==> src/rtl/mesi_types.sv <==
// ---------------------------------------------------------------------------
// mesi_types
// Shared types for the MESI snooping bus.
//   bus_request : command a cache puts on (or receives from) the bus
//   cache_state : per-line MESI state held by each cache_mem
//   is_bus_req  : true only for the three real bus commands
// ---------------------------------------------------------------------------
package mesi_types;

    localparam int BUS_REQ_W = 2;

    typedef enum logic [BUS_REQ_W-1:0] {
        No_OP   = 2'd0,
        BusRd   = 2'd1,
        BusRdX  = 2'd2,
        BusUpgr = 2'd3
    } bus_request;

    typedef enum logic [1:0] {
        Invalid   = 2'd0,
        Shared    = 2'd1,
        Exclusive = 2'd2,
        Modified  = 2'd3
    } cache_state;

    // Anything that is not a recognised command (including X/Z from an
    // unconnected core) falls into the default arm and counts as no request.
    function automatic logic is_bus_req(input logic [BUS_REQ_W-1:0] cmd);
        case (cmd)
            BusRd, BusRdX, BusUpgr: return 1'b1;
            default:                return 1'b0;
        endcase
    endfunction

endpackage

==> src/rtl/mesi_rr_picker.sv <==
// ---------------------------------------------------------------------------
// mesi_rr_picker
// Combinational one-hot pick from a request vector, searching upward from a
// starting core and wrapping around. With ptr tied to zero it degenerates
// into fixed priority (lowest index wins).
//   req_vec : one bit per core, 1 = core is requesting the bus
//   ptr     : core index where the search starts
//   pick    : one-hot winner, all zero when nobody requests
// ---------------------------------------------------------------------------
module mesi_rr_picker #(
    parameter int N_CORES = 2,
    parameter int PTR_W   = 1
) (
    input  logic [N_CORES-1:0] req_vec,
    input  logic [PTR_W-1:0]   ptr,
    output logic [N_CORES-1:0] pick
);

    // Walk the cores starting at ptr; the first requester found wins.
    // The modulo keeps out-of-range pointer values inside the core range.
    always_comb begin
        logic found;
        pick  = '0;
        found = 1'b0;
        for (int i = 0; i < N_CORES; i++) begin
            if (!found && req_vec[(int'(ptr) + i) % N_CORES]) begin
                pick[(int'(ptr) + i) % N_CORES] = 1'b1;
                found = 1'b1;
            end
        end
    end

endmodule

==> src/rtl/mesi_bus_arbiter.sv <==
// ---------------------------------------------------------------------------
// mesi_bus_arbiter
// Serialises bus transactions from N_CORES MESI caches: picks one requester,
// broadcasts its command for snooping, performs an optional writeback of a
// dirty copy, a memory read for BusRd/BusRdX, and pulses done to the owner.
//
// Parameters: N_CORES (2..4), ADDR_W, MEM_LAT (1..15 memory cycles)
// Ports:
//   clk, rst        clock; asynchronous active-low reset
//   req_cmd         per-core bus_request, packed core0 in the low bits
//   req_addr        per-core address, packed core0 in the low bits
//   snoop_hit       per-core: holds the broadcast line (S/E/M)
//   snoop_dirty     per-core: holds the broadcast line in M
//   bus_cmd/addr    broadcast to every cache, non-zero only in BCAST
//   grant           one-hot transaction owner, zero in IDLE
//   done            one-cycle completion pulse to the owner
//   exclusive       with done: 1 = no other core held the line
//   mem_rd          high during each memory-read cycle
//   mem_wr          one-cycle writeback strobe
//   mem_addr        latched transaction address
//
// Build option: define MESI_BUS_RR_EN for round-robin arbitration; otherwise
// fixed priority with the lowest core index winning and no pointer register.
// ---------------------------------------------------------------------------
module mesi_bus_arbiter
    import mesi_types::*;
#(
    parameter int N_CORES = 2,
    parameter int ADDR_W  = 8,
    parameter int MEM_LAT = 2
) (
    input  logic                          clk,
    input  logic                          rst,
    input  logic [N_CORES*BUS_REQ_W-1:0]  req_cmd,
    input  logic [N_CORES*ADDR_W-1:0]     req_addr,
    input  logic [N_CORES-1:0]            snoop_hit,
    input  logic [N_CORES-1:0]            snoop_dirty,
    output logic [BUS_REQ_W-1:0]          bus_cmd,
    output logic [ADDR_W-1:0]             bus_addr,
    output logic [N_CORES-1:0]            grant,
    output logic [N_CORES-1:0]            done,
    output logic [N_CORES-1:0]            exclusive,
    output logic                          mem_rd,
    output logic                          mem_wr,
    output logic [ADDR_W-1:0]             mem_addr
);

    localparam int PTR_W = $clog2(N_CORES);

    typedef enum logic [2:0] {
        S_IDLE,
        S_BCAST,
        S_FLUSH,
        S_MEM,
        S_DONE
    } arb_state_e;

    arb_state_e               state_q, state_d;
    logic [BUS_REQ_W-1:0]     cmd_q, cmd_d;
    logic [ADDR_W-1:0]        mem_addr_q, mem_addr_d;
    logic [N_CORES-1:0]       grant_q, grant_d;
    logic [N_CORES-1:0]       done_q, done_d;
    logic [N_CORES-1:0]       excl_q, excl_d;
    logic                     mem_rd_q, mem_rd_d;
    logic                     mem_wr_q, mem_wr_d;
    logic [BUS_REQ_W-1:0]     bus_cmd_q, bus_cmd_d;
    logic [ADDR_W-1:0]        bus_addr_q, bus_addr_d;
    logic                     shared_q, shared_d;
    logic                     dirty_q, dirty_d;
    logic [3:0]               cnt_q, cnt_d;

    logic [N_CORES-1:0]       req_vec;
    logic [N_CORES-1:0]       pick;
    logic [PTR_W-1:0]         pick_ptr;
    logic [BUS_REQ_W-1:0]     sel_cmd;
    logic [ADDR_W-1:0]        sel_addr;

`ifdef MESI_BUS_RR_EN
    logic [PTR_W-1:0]         ptr_q, ptr_d;
    logic [PTR_W-1:0]         owner_idx;
    assign pick_ptr = ptr_q;
`else
    assign pick_ptr = '0;
`endif

    // Decode each core's command into a plain request bit and select the
    // winner's command and address for latching.
    always_comb begin
        req_vec  = '0;
        sel_cmd  = No_OP;
        sel_addr = '0;
        for (int i = 0; i < N_CORES; i++) begin
            req_vec[i] = is_bus_req(req_cmd[i*BUS_REQ_W +: BUS_REQ_W]);
            if (pick[i]) begin
                sel_cmd  = req_cmd[i*BUS_REQ_W +: BUS_REQ_W];
                sel_addr = req_addr[i*ADDR_W +: ADDR_W];
            end
        end
    end

    mesi_rr_picker #(
        .N_CORES (N_CORES),
        .PTR_W   (PTR_W)
    ) u_picker (
        .req_vec (req_vec),
        .ptr     (pick_ptr),
        .pick    (pick)
    );

`ifdef MESI_BUS_RR_EN
    // Index of the current owner, used to move the round-robin pointer on.
    always_comb begin
        owner_idx = '0;
        for (int i = 0; i < N_CORES; i++) begin
            if (grant_q[i]) owner_idx = PTR_W'(i);
        end
    end
`endif

    // Next-state and next-output logic. Outputs are computed for the state
    // being entered so that every output comes straight from a flop.
    always_comb begin
        state_d    = state_q;
        cmd_d      = cmd_q;
        mem_addr_d = mem_addr_q;
        grant_d    = grant_q;
        shared_d   = shared_q;
        dirty_d    = dirty_q;
        cnt_d      = cnt_q;
        done_d     = '0;
        excl_d     = '0;
        mem_rd_d   = 1'b0;
        mem_wr_d   = 1'b0;
        bus_cmd_d  = No_OP;
        bus_addr_d = '0;
`ifdef MESI_BUS_RR_EN
        ptr_d      = ptr_q;
`endif
        case (state_q)
            S_IDLE: begin
                if (|req_vec) begin
                    state_d    = S_BCAST;
                    grant_d    = pick;
                    cmd_d      = sel_cmd;
                    mem_addr_d = sel_addr;
                    bus_cmd_d  = sel_cmd;
                    bus_addr_d = sel_addr;
                end
            end
            S_BCAST: begin
                // The owner's own snoop response must not count as sharing.
                shared_d = |(snoop_hit & ~grant_q);
                dirty_d  = |(snoop_dirty & ~grant_q);
                if (dirty_d) begin
                    state_d  = S_FLUSH;
                    mem_wr_d = 1'b1;
                end else if (cmd_q != BusUpgr) begin
                    state_d  = S_MEM;
                    cnt_d    = 4'(MEM_LAT - 1);
                    mem_rd_d = 1'b1;
                end else begin
                    state_d = S_DONE;
                    done_d  = grant_q;
                    excl_d  = grant_q;
                end
            end
            S_FLUSH: begin
                if (cmd_q != BusUpgr) begin
                    state_d  = S_MEM;
                    cnt_d    = 4'(MEM_LAT - 1);
                    mem_rd_d = 1'b1;
                end else begin
                    state_d = S_DONE;
                    done_d  = grant_q;
                    excl_d  = grant_q;
                end
            end
            S_MEM: begin
                if (cnt_q == 4'd0) begin
                    state_d = S_DONE;
                    done_d  = grant_q;
                    excl_d  = (cmd_q == BusRd && shared_q) ? '0 : grant_q;
                end else begin
                    cnt_d    = cnt_q - 4'd1;
                    mem_rd_d = 1'b1;
                end
            end
            S_DONE: begin
                state_d = S_IDLE;
                grant_d = '0;
`ifdef MESI_BUS_RR_EN
                ptr_d = (owner_idx == PTR_W'(N_CORES - 1)) ? '0 : owner_idx + 1'b1;
`endif
            end
            default: begin
                state_d = S_IDLE;
                grant_d = '0;
            end
        endcase
    end

    // Single state register for the FSM and all of its registered outputs.
    // Reset drops any transaction in flight without a done pulse.
    always_ff @(posedge clk or negedge rst) begin
        if (!rst) begin
            state_q    <= S_IDLE;
            cmd_q      <= No_OP;
            mem_addr_q <= '0;
            grant_q    <= '0;
            done_q     <= '0;
            excl_q     <= '0;
            mem_rd_q   <= 1'b0;
            mem_wr_q   <= 1'b0;
            bus_cmd_q  <= No_OP;
            bus_addr_q <= '0;
            shared_q   <= 1'b0;
            dirty_q    <= 1'b0;
            cnt_q      <= 4'd0;
`ifdef MESI_BUS_RR_EN
            ptr_q      <= '0;
`endif
        end else begin
            state_q    <= state_d;
            cmd_q      <= cmd_d;
            mem_addr_q <= mem_addr_d;
            grant_q    <= grant_d;
            done_q     <= done_d;
            excl_q     <= excl_d;
            mem_rd_q   <= mem_rd_d;
            mem_wr_q   <= mem_wr_d;
            bus_cmd_q  <= bus_cmd_d;
            bus_addr_q <= bus_addr_d;
            shared_q   <= shared_d;
            dirty_q    <= dirty_d;
            cnt_q      <= cnt_d;
`ifdef MESI_BUS_RR_EN
            ptr_q      <= ptr_d;
`endif
        end
    end

    assign bus_cmd   = bus_cmd_q;
    assign bus_addr  = bus_addr_q;
    assign grant     = grant_q;
    assign done      = done_q;
    assign exclusive = excl_q;
    assign mem_rd    = mem_rd_q;
    assign mem_wr    = mem_wr_q;
    assign mem_addr  = mem_addr_q;

endmodule

==> config.mk <==
export PLATFORM = ihp-sg13g2
export DESIGN_NAME = mesi_bus_arbiter
export DESIGN_NICKNAME = d
export VERILOG_FILES = /design/src/rtl/mesi_types.sv /design/src/rtl/mesi_rr_picker.sv /design/src/rtl/mesi_bus_arbiter.sv
export SDC_FILE = /design/constraint.sdc
export NUM_CORES = 1
export LEC_CHECK = 0
export BUFFER_PORTS_ARGS = -buffer_cell sg13g2_buf_1
export CORE_UTILIZATION = 47
export DETAILED_ROUTE_END_ITERATION = 12
export MAX_ROUTING_LAYER = Metal4
export PLACE_DENSITY_LB_ADDON = 0.1
export SLEW_MARGIN = 20
export SYNTH_ARGS = -nofsm -noshare
export SYNTH_HDL_FRONTEND = slang
export SYNTH_HIERARCHICAL = 1
export SYNTH_SLANG_ARGS = --single-unit
==> constraint.sdc <==
create_clock -name clk -period 1.9 [get_ports clk]
set_clock_uncertainty 0.1 [all_clocks]
set_input_delay 0.285 -clock clk [delete_from_list [all_inputs] [get_ports clk]]
set_output_delay 0.285 -clock clk [all_outputs]
set_load 0.01 [all_outputs]
## Word-level counts from Yosys, hierarchy flattened

Cells that the tools add are included.

- Output and inout port bits: 26
- Flip-flop bits (word level): 36
- Input bits: 26

- Equal/unequal tests: 15
- Mux-type cells: 37
- $add $sub $neg: 1
- Reduce and logical (&&, ||, !) cells: 16
- Bitwise operators: 4

Operators by type and width:

| operator | count |
|---|---|
| two-way mux 8 bit | 4 |
| two-way mux 2 bit | 11 |
| two-way mux 3 bit | 4 |
| two-way mux 4 bit | 3 |
| case mux 2 bit (3 select lines) | 2 |
| case mux 3 bit (4 select lines) | 1 |
| case mux 4 bit (3 select lines) | 1 |
| inequality test 2 bit (second input constant) | 5 |
| two-way mux 1 bit | 9 |
| OR reduction 3 bit | 3 |
| equality test 2 bit (second input constant) | 4 |
| equality test 2 x 1 -> 1 bit (second input constant) | 3 |
| equality test 3 x 2 -> 1 bit (second input constant) | 2 |
| AND reduction 2 bit | 3 |
| OR reduction 2 bit | 3 |
| bitwise AND 2 bit | 2 |
| zero test 4 bit | 1 |
| case mux 2 bit (2 select lines) | 1 |
| subtractor 4 x 1 -> 4 bit (second input constant) | 1 |
| equality test 3 x 1 -> 1 bit (second input constant) | 1 |
| zero test 3 bit | 1 |
| case mux 1 bit (3 select lines) | 1 |
| AND reduction 3 bit | 1 |
| nonzero test 3 bit | 1 |
| 4 further kinds | 5 |

## Depth between registers and ports, before layout

Gate-level depths: netlist of run 1.

- Depth in word-level cells: 11
- Depth in mapped cells: 8
- Mapped depth without buffers: 7

## Modules after synthesis

The synthesis of run 1 kept the hierarchy.

Modules (own cells, without submodules):

| module | area each (µm²) | instances | cells an instance |
|---|---|---|---|
| mesi_bus_arbiter | 3149.7 | 1 | 170 |
| mesi_rr_picker | 32.7 | 1 | 4 |

## Least setup slack after synthesis of run 1

OpenSTA, ideal clock, no wires.

- Path type: input to register
- From: input port req_cmd[0]
- To: register mem_addr_q[5] (netlist: mem_addr[5])
- Library setup time: 0.119 ns
- Stages: 7
- Data required time: 1.681 ns
- Arrival: 0.906 ns
- Setup slack: 0.775 ns
- Path through: or2_1 > nand2b_1 > and2_1 > buf_1 > nand2_1 > o21ai_1 > mux2_1

- Cells in the longest elaborated chain, start to end: 8

Ends and longest elaborated chain:

| item | RTL line | source |
|---|---|---|
| start, declared | mesi_bus_arbiter.sv:34 | `input logic [N_CORES*BUS_REQ_W-1:0] req_cmd,` |
| equality test 2 x 1 -> 1 bit / equality test 2 bit (equally long branches) | mesi_types.sv:29 | `case (cmd)` |
| OR reduction 3 bit * | mesi_types.sv:29 |  |
| two-way mux 1 bit * | mesi_types.sv:29 |  |
| two-way mux 1 bit * | mesi_rr_picker.sv:26 | `if (!found && req_vec[(int'(ptr) + i) % N_CORES]) begin` |
| zero test 1 bit * | mesi_rr_picker.sv:26 |  |
| logical AND 1 bit * | mesi_rr_picker.sv:26 |  |
| two-way mux 2 bit * | mesi_rr_picker.sv:26 |  |
| net pick[1] | mesi_bus_arbiter.sv:73 | `logic [N_CORES-1:0] pick;` |
| two-way mux 8 bit * | mesi_bus_arbiter.sv:94 | `if (pick[i]) begin` |
| end signal, assigned | mesi_bus_arbiter.sv:225 | `mem_addr_q <= mem_addr_d;` |
| end, declared | mesi_bus_arbiter.sv:60 | `logic [ADDR_W-1:0] mem_addr_q, mem_addr_d;` |

The timed path passes the listed nets; every way through them passes the cells marked *.
A chain may end at the register's enable or synchronous reset.

## Worst setup path in the final report of run 1

- From: register state_q[2]
- To: register mem_addr_q[1] (netlist: mem_addr[1])

- Cells in the longest elaborated chain, start to end: 2

Ends and longest elaborated chain:

| item | RTL line | source |
|---|---|---|
| start, declared | mesi_bus_arbiter.sv:58 | `arb_state_e state_q, state_d;` |
| start signal, assigned | mesi_bus_arbiter.sv:223 | `state_q <= state_d;` |
| zero test 3 bit | mesi_bus_arbiter.sv:139 | `case (state_q)` |
| AND reduction 2 bit (no source line) | -- |  |

Every way passes these cells.

==> results.json, run 1 <==
{
  "outcome": "complete, no violations",
  "critPathTopFamily": "simple AND/OR/NAND/NOR gates",
  "powerDensity_mw_per_mm2": 646.2,
  "period_share_pct": 64.78,
  "initial_core_util_pct": 49.13,
  "place_congestion": 0.7250,
  "fin_setup_tns_ns": 0,
  "holdBufCountCts": 0,
  "fp.dieW_um": 117.3,
  "firstDrtPassIters": 6,
  "clock_latency_ns": 0.22,
  "setup.worst_path.end_class": "register",
  "cp_slowest_stage_delay_ns": 0.24,
  "antenna_cells": 0,
  "cts_setup_buffers": 0,
  "fmax_mhz": 812.5,
  "grt_max_degree": 9,
  "hold_class": "input port to register",
  "syn_inst": 174,
  "rsz0062_at_grt": "false",
  "seqPwrFrac_pct": 60.9,
  "num_rows": 21,
  "crit_fanout": 8,
  "cts_resized": 0,
  "clk_pin_slew_ns": 0.04,
  "synth-main-ff-cell": "dfrbpq_1",
  "power_switching_w": 0.0005678,
  "swShare_pct": 24.09,
  "nNetsFinal": 267,
  "cts-root-buf": "buf_4",
  "vias": 1353,
  "ys_seq_elements": 36,
  "clock_sinks": 36,
  "avgRoutedWirePerCell_um": 22.81,
  "yosys_warnings": 4,
  "r2r_start": "state_q[2]",
  "gr-usage-all-layers_pct": 8.386,
  "wl_metal2_mm": 2.855,
  "yosys.area.top_type": "dfrbpq_1",
  "setup.worst_path.class": "register to register",
  "grt-ovfl-total": 0,
  "arrival_ns": 1.23,
  "wl_metal4_um": 85,
  "synth.most_common_cell": "dfrbpq_1",
  "clk_path_buf_depth": 2,
  "boundaryPins": 52,
  "startpoint": "state_q[2]",
  "clkPwrFrac_pct": 14.6,
  "cp-start-kind": "register",
  "worstMarginPinSlew_ns": 0.2574,
  "slew_violations": 0,
  "crit_path_top_delay_cell": "dfrbpq_1",
  "cts_tree": "done",
  "min_from": "snoop_dirty[1]",
  "dpl.hpwl_mm": 4.551,
  "grt_pass1_wl_mm": 9.028,
  "combPwrFrac_pct": 24.5,
  "drtIter0Drc": 111,
  "via_per_inst": 5.568,
  "portBuffers": 51,
  "cts_buffers": 9,
  "drv_fanout": 0,
  "antenna_found_initial": 0,
  "synth_top_area_share_pct": 55.42,
  "hold_viol": 0,
  "synthDistinctLibCells": 29,
  "hold_ws_ns": 0.1715,
  "drive_gt1_share_pct": 6.173,
  "synth_area_leaders": "dfrbpq_1, mux2_1, nand2_1, o21ai_1, and2_1",
  "seq_area_frac_synth_pct": 55.42,
  "post-route-util_pct": 56.30,
  "finalNonFillerCells": 243,
  "setup_viol": 0,
  "die_h_um": 117.3,
  "htreeDepth": 3,
  "min_period_ns": 1.231,
  "path_buf_inv": 1,
  "synth_common_cells": "dfrbpq_1, nand2_1, o21ai_1, and2_1, nand2b_1",
  "coreArea_mm2": 0.006477,
  "path_cells": "nor3_2 > nor2b_2 > buf_1 > mux2_1",
  "netlist_area_mm2": 0.003182,
  "drtAntennaViolNets": 0,
  "cp.required_ns": 1.90,
  "avgSynthCellArea_um2": 18.29,
  "drc_errors": 0,
  "syn_to_final_growth_pct": 14.60,
  "leakagePower_nw": 192.7,
  "wl_metal3_mm": 2.603,
  "maxSlewHeadroom_pct": 89.74,
  "n_tap_cell": 0,
  "die_area_mm2": 0.01376,
  "internal_power_w": 0.001789,
  "dp.cells": 230,
  "routed_wl_mm": 5.543,
  "grt_pass1_vias": 1475,
  "maxCapViolCount": 0,
  "ir_drop_uv": 5658
}
==> metal layers <==
| metal | GRT usage [%] | vias up | share of wire [%] |
|---|---|---|---|
| Metal2 | 14.35 | 580 | 52 |
| Metal3 | 10.19 | 23 | 47 |
| Metal5 | - | - | 0 |
| Metal4 | 0 | 0 | 1.5 |
| Metal1 | - | 750 | - |
==> flip-flops by register name, summed over array words and instances (netlist names), 2 cells and up <==
name and count:
bus_addr 8, mem_addr 8, cmd_q 2, exclusive 2, bus_cmd 2, grant 2
state_q 3, cnt_q 4, done 2
==> power by group through the flow <==
stage	Sequential, W	Clock [W]	Combinational (W)
6_report	0.00144	0.000344	0.000577
5_1_grt	0.00146	0.000394	0.000654
4_1_cts	0.00144	0.000359	0.000586
3_5_place_dp	0.00145	0	0.000586
3_3_place_gp	0.00145	0	0.000570
2_1_floorplan	0.00145	0	0.000464
==> final timing paths <==
check	end	slack, ns	cells past startpoint
max	mem_addr[1]	0.67	4
min	mem_wr	0.17	3
max reg2reg	mem_addr[1]	0.67	4
min reg2reg	shared_q	0.20	2
max in group asynchronous	mem_addr[6]	1.13	2
min in group asynchronous	mem_addr[2]	0.27	1
==> worst reg2reg max path, stage delays in order (launching register included) <==
cell,delay [ns]
dfrbpq_1,0.24
nor3_2,0.18
nor2b_2,0.20
buf_1,0.20
mux2_1,0.20
==> final cells by class <==
cell class,instances,area [µm²]
Inverter,10,56.25
Sequential cell,36,1764
Clock buffer,9,130.6
Clock inverter,4,21.77
Fill cell,367,2830
Timing Repair Buffer,63,457.2
Multi-Input combinational cell,119,1203
Tie cell,2,14.52
==> logic make-up after synthesis <==
family,synth area share (%)
AOI/OAI and AO/OA,8.150
buffers and inverters,6.557
DFF,55.42
muxes,5.131
other,0.2281
and+or+nand+nor,24.52
==> metrics by stage <==
step / area (µm²) / power, W / setup slack [ns]
after floorplan: 3190 / 0.001915 / 0.7750
after global placement: 3495 / 0.002017 / 0.5535
after detailed placement: 3495 / 0.002034 / 0.4934
after CTS: 3647 / 0.002382 / 0.6637
after global routing: 3647 / 0.002504 / 0.6003
final: 3647 / 0.002357 / 0.6692
==> cells in the final DEF, fill, tap and decap left out <==
cell | netlist | final
or3_1 | 2 | 2
or2_1 | 3 | 3
a221oi_1 | 1 | 1
inv_2 | 1 | 1
nor2_1 | 8 | 8
nor2b_1 | 6 | 6
buf_4 | 1 | 9
nand3b_1 | 5 | 5
a21oi_1 | 8 | 8
buf_1 | 3 | 63
nor3_2 | 2 | 2
o21ai_1 | 14 | 14
dfrbpq_1 | 36 | 36
and2_1 | 10 | 10
nand2b_1 | 10 | 10
a22oi_1 | 3 | 3
inv_1 | 9 | 13
a21o_1 | 1 | 1
tielo | 1 | 2
nand3_1 | 2 | 2
nor4_2 | 2 | 2
mux2_1 | 9 | 9
nor3_1 | 7 | 7
and3_1 | 2 | 2
nor4_1 | 2 | 2
nand2_1 | 21 | 21
nor2b_2 | 1 | 1
Note: power is estimated with default switching activity, not from simulation.
==> inputs of run 2 (changes only) <==
clock period = 1.1 ns   (was 1.9 ns; I/O delays follow)
==> run 2 against run 1 <==
Non-clock buffer count is 18 higher. Clock power is 78% higher. Largest power group unchanged. First-iteration DRC count is 14% higher.
==> results.json, run 2 (synthesized netlist as in run 1, its figures left out) <==
{
  "rsz0062_at_grt": "false",
  "dpl_cell_area_mm2": 0.003652,
  "cts_buffers": 9,
  "fmax_mhz": 953.8,
  "maxSlewHeadroom_pct": 92.16,
  "setup_viol": 0,
  "place_congestion": 0.7008,
  "avgRoutedWirePerCell_um": 22.22,
  "boundaryPins": 52,
  "finalNonFillerCells": 261,
  "drive_gt1_share_pct": 11.49,
  "drv_fanout": 0,
  "final_cell_mix": "buf_1, dfrbpq_1, nand2_1",
  "setup.worst_path.end_class": "register",
  "num_rows": 21,
  "grt_pass1_vias": 1492,
  "holdBufCountCts": 0,
  "antenna_found_initial": 0,
  "powerDensity_mw_per_mm2": 1099,
  "cp-start-kind": "register",
  "combPwrFrac_pct": 26.6,
  "die_h_um": 117.3,
  "swShare_pct": 24.62,
  "crit_fanout": 7,
  "outcome": "complete, no violations",
  "portBuffers": 51,
  "dpl.hpwl_mm": 4.655,
  "setup.worst_path.class": "register to register",
  "drtAntennaViolNets": 0,
  "arrival_ns": 1.05,
  "clkPwrFrac_pct": 14.5,
  "internal_power_w": 0.003179,
  "period_share_pct": 95.31,
  "drc_errors": 0,
  "worstMarginPinSlew_ns": 0.1966,
  "num-fill-cells": 341,
  "hold_class": "input port to register",
  "clock_sinks": 36,
  "leakagePower_nw": 186.4,
  "grt_pass1_wl_mm": 9.324,
  "grt-ovfl-total": 0,
  "cts_tree": "done",
  "seqPwrFrac_pct": 58.9,
  "multi_input_area_mm2": 0.001214,
  "gr-usage-all-layers_pct": 8.634,
  "layout_commonest_cell": "buf_1",
  "vias": 1412,
  "grt_max_degree": 9,
  "syn_to_final_growth_pct": 20.58,
  "slew_violations": 0,
  "ir_drop_uv": 6588,
  "via_per_inst": 5.410,
  "initial_core_util_pct": 49.13,
  "cp.required_ns": 1.10,
  "firstDrtPassIters": 4,
  "power_switching_w": 0.001038,
  "maxCapViolCount": 0,
  "n_tap_cell": 0,
  "coreArea_mm2": 0.006477,
  "nNetsFinal": 285,
  "min_period_ns": 1.048,
  "clk_path_buf_depth": 2,
  "seq_area_mm2": 0.001771,
  "routed_wl_mm": 5.799,
  "fin_area_mm2": 0.003837,
  "cts-root-buf": "buf_4",
  "drtIter0Drc": 127,
  "hold_viol": 0,
  "dp.cells": 246,
  "clock_latency_ns": 0.22,
  "fp.dieW_um": 117.3,
  "clk_pin_slew_ns": 0.04,
  "power_w": 0.004217,
  "htreeDepth": 3,
  "die_area_mm2": 0.01376,
  "antenna_cells": 0
}
## run 2: changes by cell type in the layout (fill, tap and decap cells not counted), sizes merged
cell	before	now
buf	72	90
## run 2: worst paths after layout
kind                                 from  endpoint  slack [ns]  depth (start not counted)
hold / removal             snoop_dirty[1]    mem_wr        0.04                          3
max in group asynchronous             rst   done[0]        0.49                          2
setup reg to reg               state_q[1]  cnt_q[0]        0.05                          4
min in group asynchronous             rst  grant[1]        0.17                          1
hold reg to reg                  shared_q  shared_q        0.20                          2
setup / recovery               state_q[1]  cnt_q[0]        0.05                          4
## run 2: layer usage
layer / up-vias / wire length (µm) / track usage [%]
Metal3: 13 / 2579 / 9.832
Metal1: 783 / - / -
Metal2: 616 / 3146 / 15.66
Metal4: 0 / 73 / 0
Metal5: - / 0 / -
## run 2: power by group through the flow
stage | Clock [W] | Combinational (W) | Sequential (W)
after floorplan | 0 | 0.000802 | 0.00251
after global placement | 0 | 0.00108 | 0.00249
after detailed placement | 0 | 0.00111 | 0.00249
after CTS | 0.000633 | 0.00111 | 0.00247
after global routing | 0.000688 | 0.00127 | 0.00252
final | 0.000613 | 0.00112 | 0.00248
## run 2: final cells by class
type                    count  area share [%]
flip-flops and latches     36           46.15
multi-input cells         119           31.63
repair buffers             81           16.41
clock buffers               9           3.404
inverters                  10           1.466
clock inverters             4          0.5674
tie cells                   2          0.3783
## run 2: stage by stage
step	setup WS (ns)	setup TNS (ns)	utilization (%)	hold slack, ns
global placement	0.01682	0	56.39	0.1815
detailed placement	-0.02788	-0.1962	56.39	0.1848
global route	0.00008082	0	59.24	0.04962
floorplan	0.09059	0	-	0.1620
finish	0.05157	0	59.24	0.04383
CTS	0.01794	0	58.74	0.03021
## run 2: what timing repair did
action                     in CTS  in global routing
setup buffers                   0                  2
setup endpoints to repair       0                 16
hold endpoints to repair        0                  0
resized for setup               0                  6
## run 2: worst max-delay path: stages (launching register included)
cell and delay [ns]:
dfrbpq_2 0.21, nand2b_1 0.12, nor4_1 0.20, or3_1 0.18, mux2_1 0.12
==> inputs of run 3 (changes only) <==
REMOVE_ABC_BUFFERS = 1   (was default)
==> run 3 against run 2 <==
Die area stayed put. First-iteration DRC count is 46% lower. Clock power hardly changed.
==> results.json, run 3 (synthesized netlist as in run 1, its figures left out) <==
{
  "dpl.hpwl_mm": 4.632,
  "powerDensity_mw_per_mm2": 1100,
  "fp.dieW_um": 117.3,
  "firstDrtPassIters": 4,
  "die_h_um": 117.3,
  "seq_area_mm2": 0.001769,
  "htreeDepth": 3,
  "die_area_mm2": 0.01376,
  "fin_setup_tns_ns": 0,
  "grt_max_degree": 9,
  "coreArea_mm2": 0.006477,
  "antenna_cells": 0,
  "slew_violations": 0,
  "maxSlewHeadroom_pct": 92.76,
  "cts-root-buf": "buf_4",
  "clk_pin_slew_ns": 0.04,
  "arrival_ns": 1.04,
  "drtIter0Drc": 68,
  "drc_errors": 0,
  "syn_to_final_growth_pct": 21.04,
  "ir_drop_uv": 19220,
  "via_per_inst": 5.515,
  "routed_wl_mm": 5.874,
  "grt-ovfl-total": 0,
  "gr-usage-all-layers_pct": 8.800,
  "cp-start-kind": "register",
  "path_buf_inv": 1,
  "grt_pass1_vias": 1530,
  "num-fill-cells": 365,
  "drv_fanout": 0,
  "place_congestion": 0.6701,
  "cts_buffers": 9,
  "cp_num_cells": 4,
  "hold_path_depth": 3,
  "min_period_ns": 1.036,
  "fmax_mhz": 965.3,
  "power_w": 0.004238,
  "wl_metal2_mm": 3.207,
  "layout_commonest_cell": "buf_1",
  "grt_pass1_wl_mm": 9.381,
  "leakagePower_nw": 179.6,
  "path_cells": "nor3_2 > nor2b_2 > buf_2 > mux2_1",
  "clock_latency_ns": 0.23,
  "setup.worst_path.class": "register to register",
  "multi_input_area_mm2": 0.001217,
  "crit_path_top_delay_cell": "dfrbpq_2",
  "hold_class": "input port to register",
  "period_share_pct": 94.18,
  "rsz0062_at_grt": "false",
  "initial_core_util_pct": 49.13,
  "maxCapViolCount": 0,
  "avgRoutedWirePerCell_um": 22.25,
  "num_rows": 21,
  "hold_viol": 0,
  "clock_sinks": 36,
  "final_cell_mix": "buf_1, dfrbpq_1, nand2_1",
  "vias": 1456,
  "wl_metal4_um": 44,
  "boundaryPins": 52,
  "cp_slowest_stage_delay_ns": 0.23,
  "portBuffers": 51,
  "cp.required_ns": 1.11,
  "crit_fanout": 8,
  "antenna_found_initial": 0,
  "wl_metal3_mm": 2.622,
  "outcome": "complete, no violations",
  "nNetsFinal": 288,
  "critPathTopFamily": "simple AND/OR/NAND/NOR gates",
  "reg2reg_depth": 4,
  "n_tap_cell": 0,
  "setup.worst_path.end_class": "register",
  "setup_viol": 0,
  "cts_tree": "done",
  "drtAntennaViolNets": 0,
  "drive_gt1_share_pct": 11.36,
  "worstMarginPinSlew_ns": 0.1815,
  "clk_path_buf_depth": 2
}
## run 3: path summary, 6_finish.rpt
kind / start / endpoint / slack [ns]
worst max-delay path: state_q[2] / mem_addr[4] / 0.06
worst min-delay path: snoop_dirty[1] / mem_wr / 0.04
worst max register to register: state_q[2] / mem_addr[4] / 0.06
worst min register to register: shared_q / shared_q / 0.20
max in group asynchronous: rst / exclusive[1] / 0.54
min in group asynchronous: rst / mem_addr[7] / 0.13
## run 3: repair_timing
action	in CTS	in global routing
setup buffers	0	2
resized for setup	0	6
endpoints found under the setup margin	0	12
endpoints found under the hold margin	0	0
hold buffers	0	0
## run 3: final cells by class
cell class / count / area share [%]
Tie cell: 2 / 0.3768
Clock inverter: 4 / 0.5652
Timing Repair Buffer: 84 / 16.67
Clock buffer: 9 / 3.391
Sequential cell: 36 / 45.93
Multi-Input combinational cell: 119 / 31.61
Inverter: 10 / 1.460
## run 3: routing by layer
metal	global-route usage [%]	vias up	part of all wire (%)
Metal5	-	-	0
Metal4	0	0	0.75
Metal2	16.36	649	55
Metal3	9.729	14	45
Metal1	-	793	-
## run 3: through the flow
| stage | std cells | util, % | setup slack (ns) | cell area, µm² | hold WS [ns] |
|---|---|---|---|---|---|
| 6_report | 264 | 59.47 | 0.06404 | 3852 | 0.04418 |
| 5_1_grt | 264 | 59.47 | 0.001027 | 3852 | 0.03977 |
| 3_3_place_gp | 249 | 56.55 | 0.01579 | 3663 | 0.1808 |
| 3_5_place_dp | 249 | 56.55 | -0.04510 | 3663 | 0.1881 |
| 2_1_floorplan | 167 | - | -0.005925 | 3037 | 0.1620 |
| 4_1_cts | 262 | 58.91 | 0.01495 | 3816 | 0.03336 |
## run 3: worst register-to-register path: cells and delay by family (launching register included)
kind | cells | stage delay, ns
flops | 1 | 0.23
buf+inv | 1 | 0.15
mux | 1 | 0.18
simple gates | 2 | 0.26
## run 3: report_power, final
| part | internal, W | switching [W] | total (W) |
|---|---|---|---|
| Clock | 0.000310 | 0.000300 | 0.000610 |
| Sequential | 0.00231 | 0.000168 | 0.00248 |
| Combinational | 0.000557 | 0.000589 | 0.00115 |
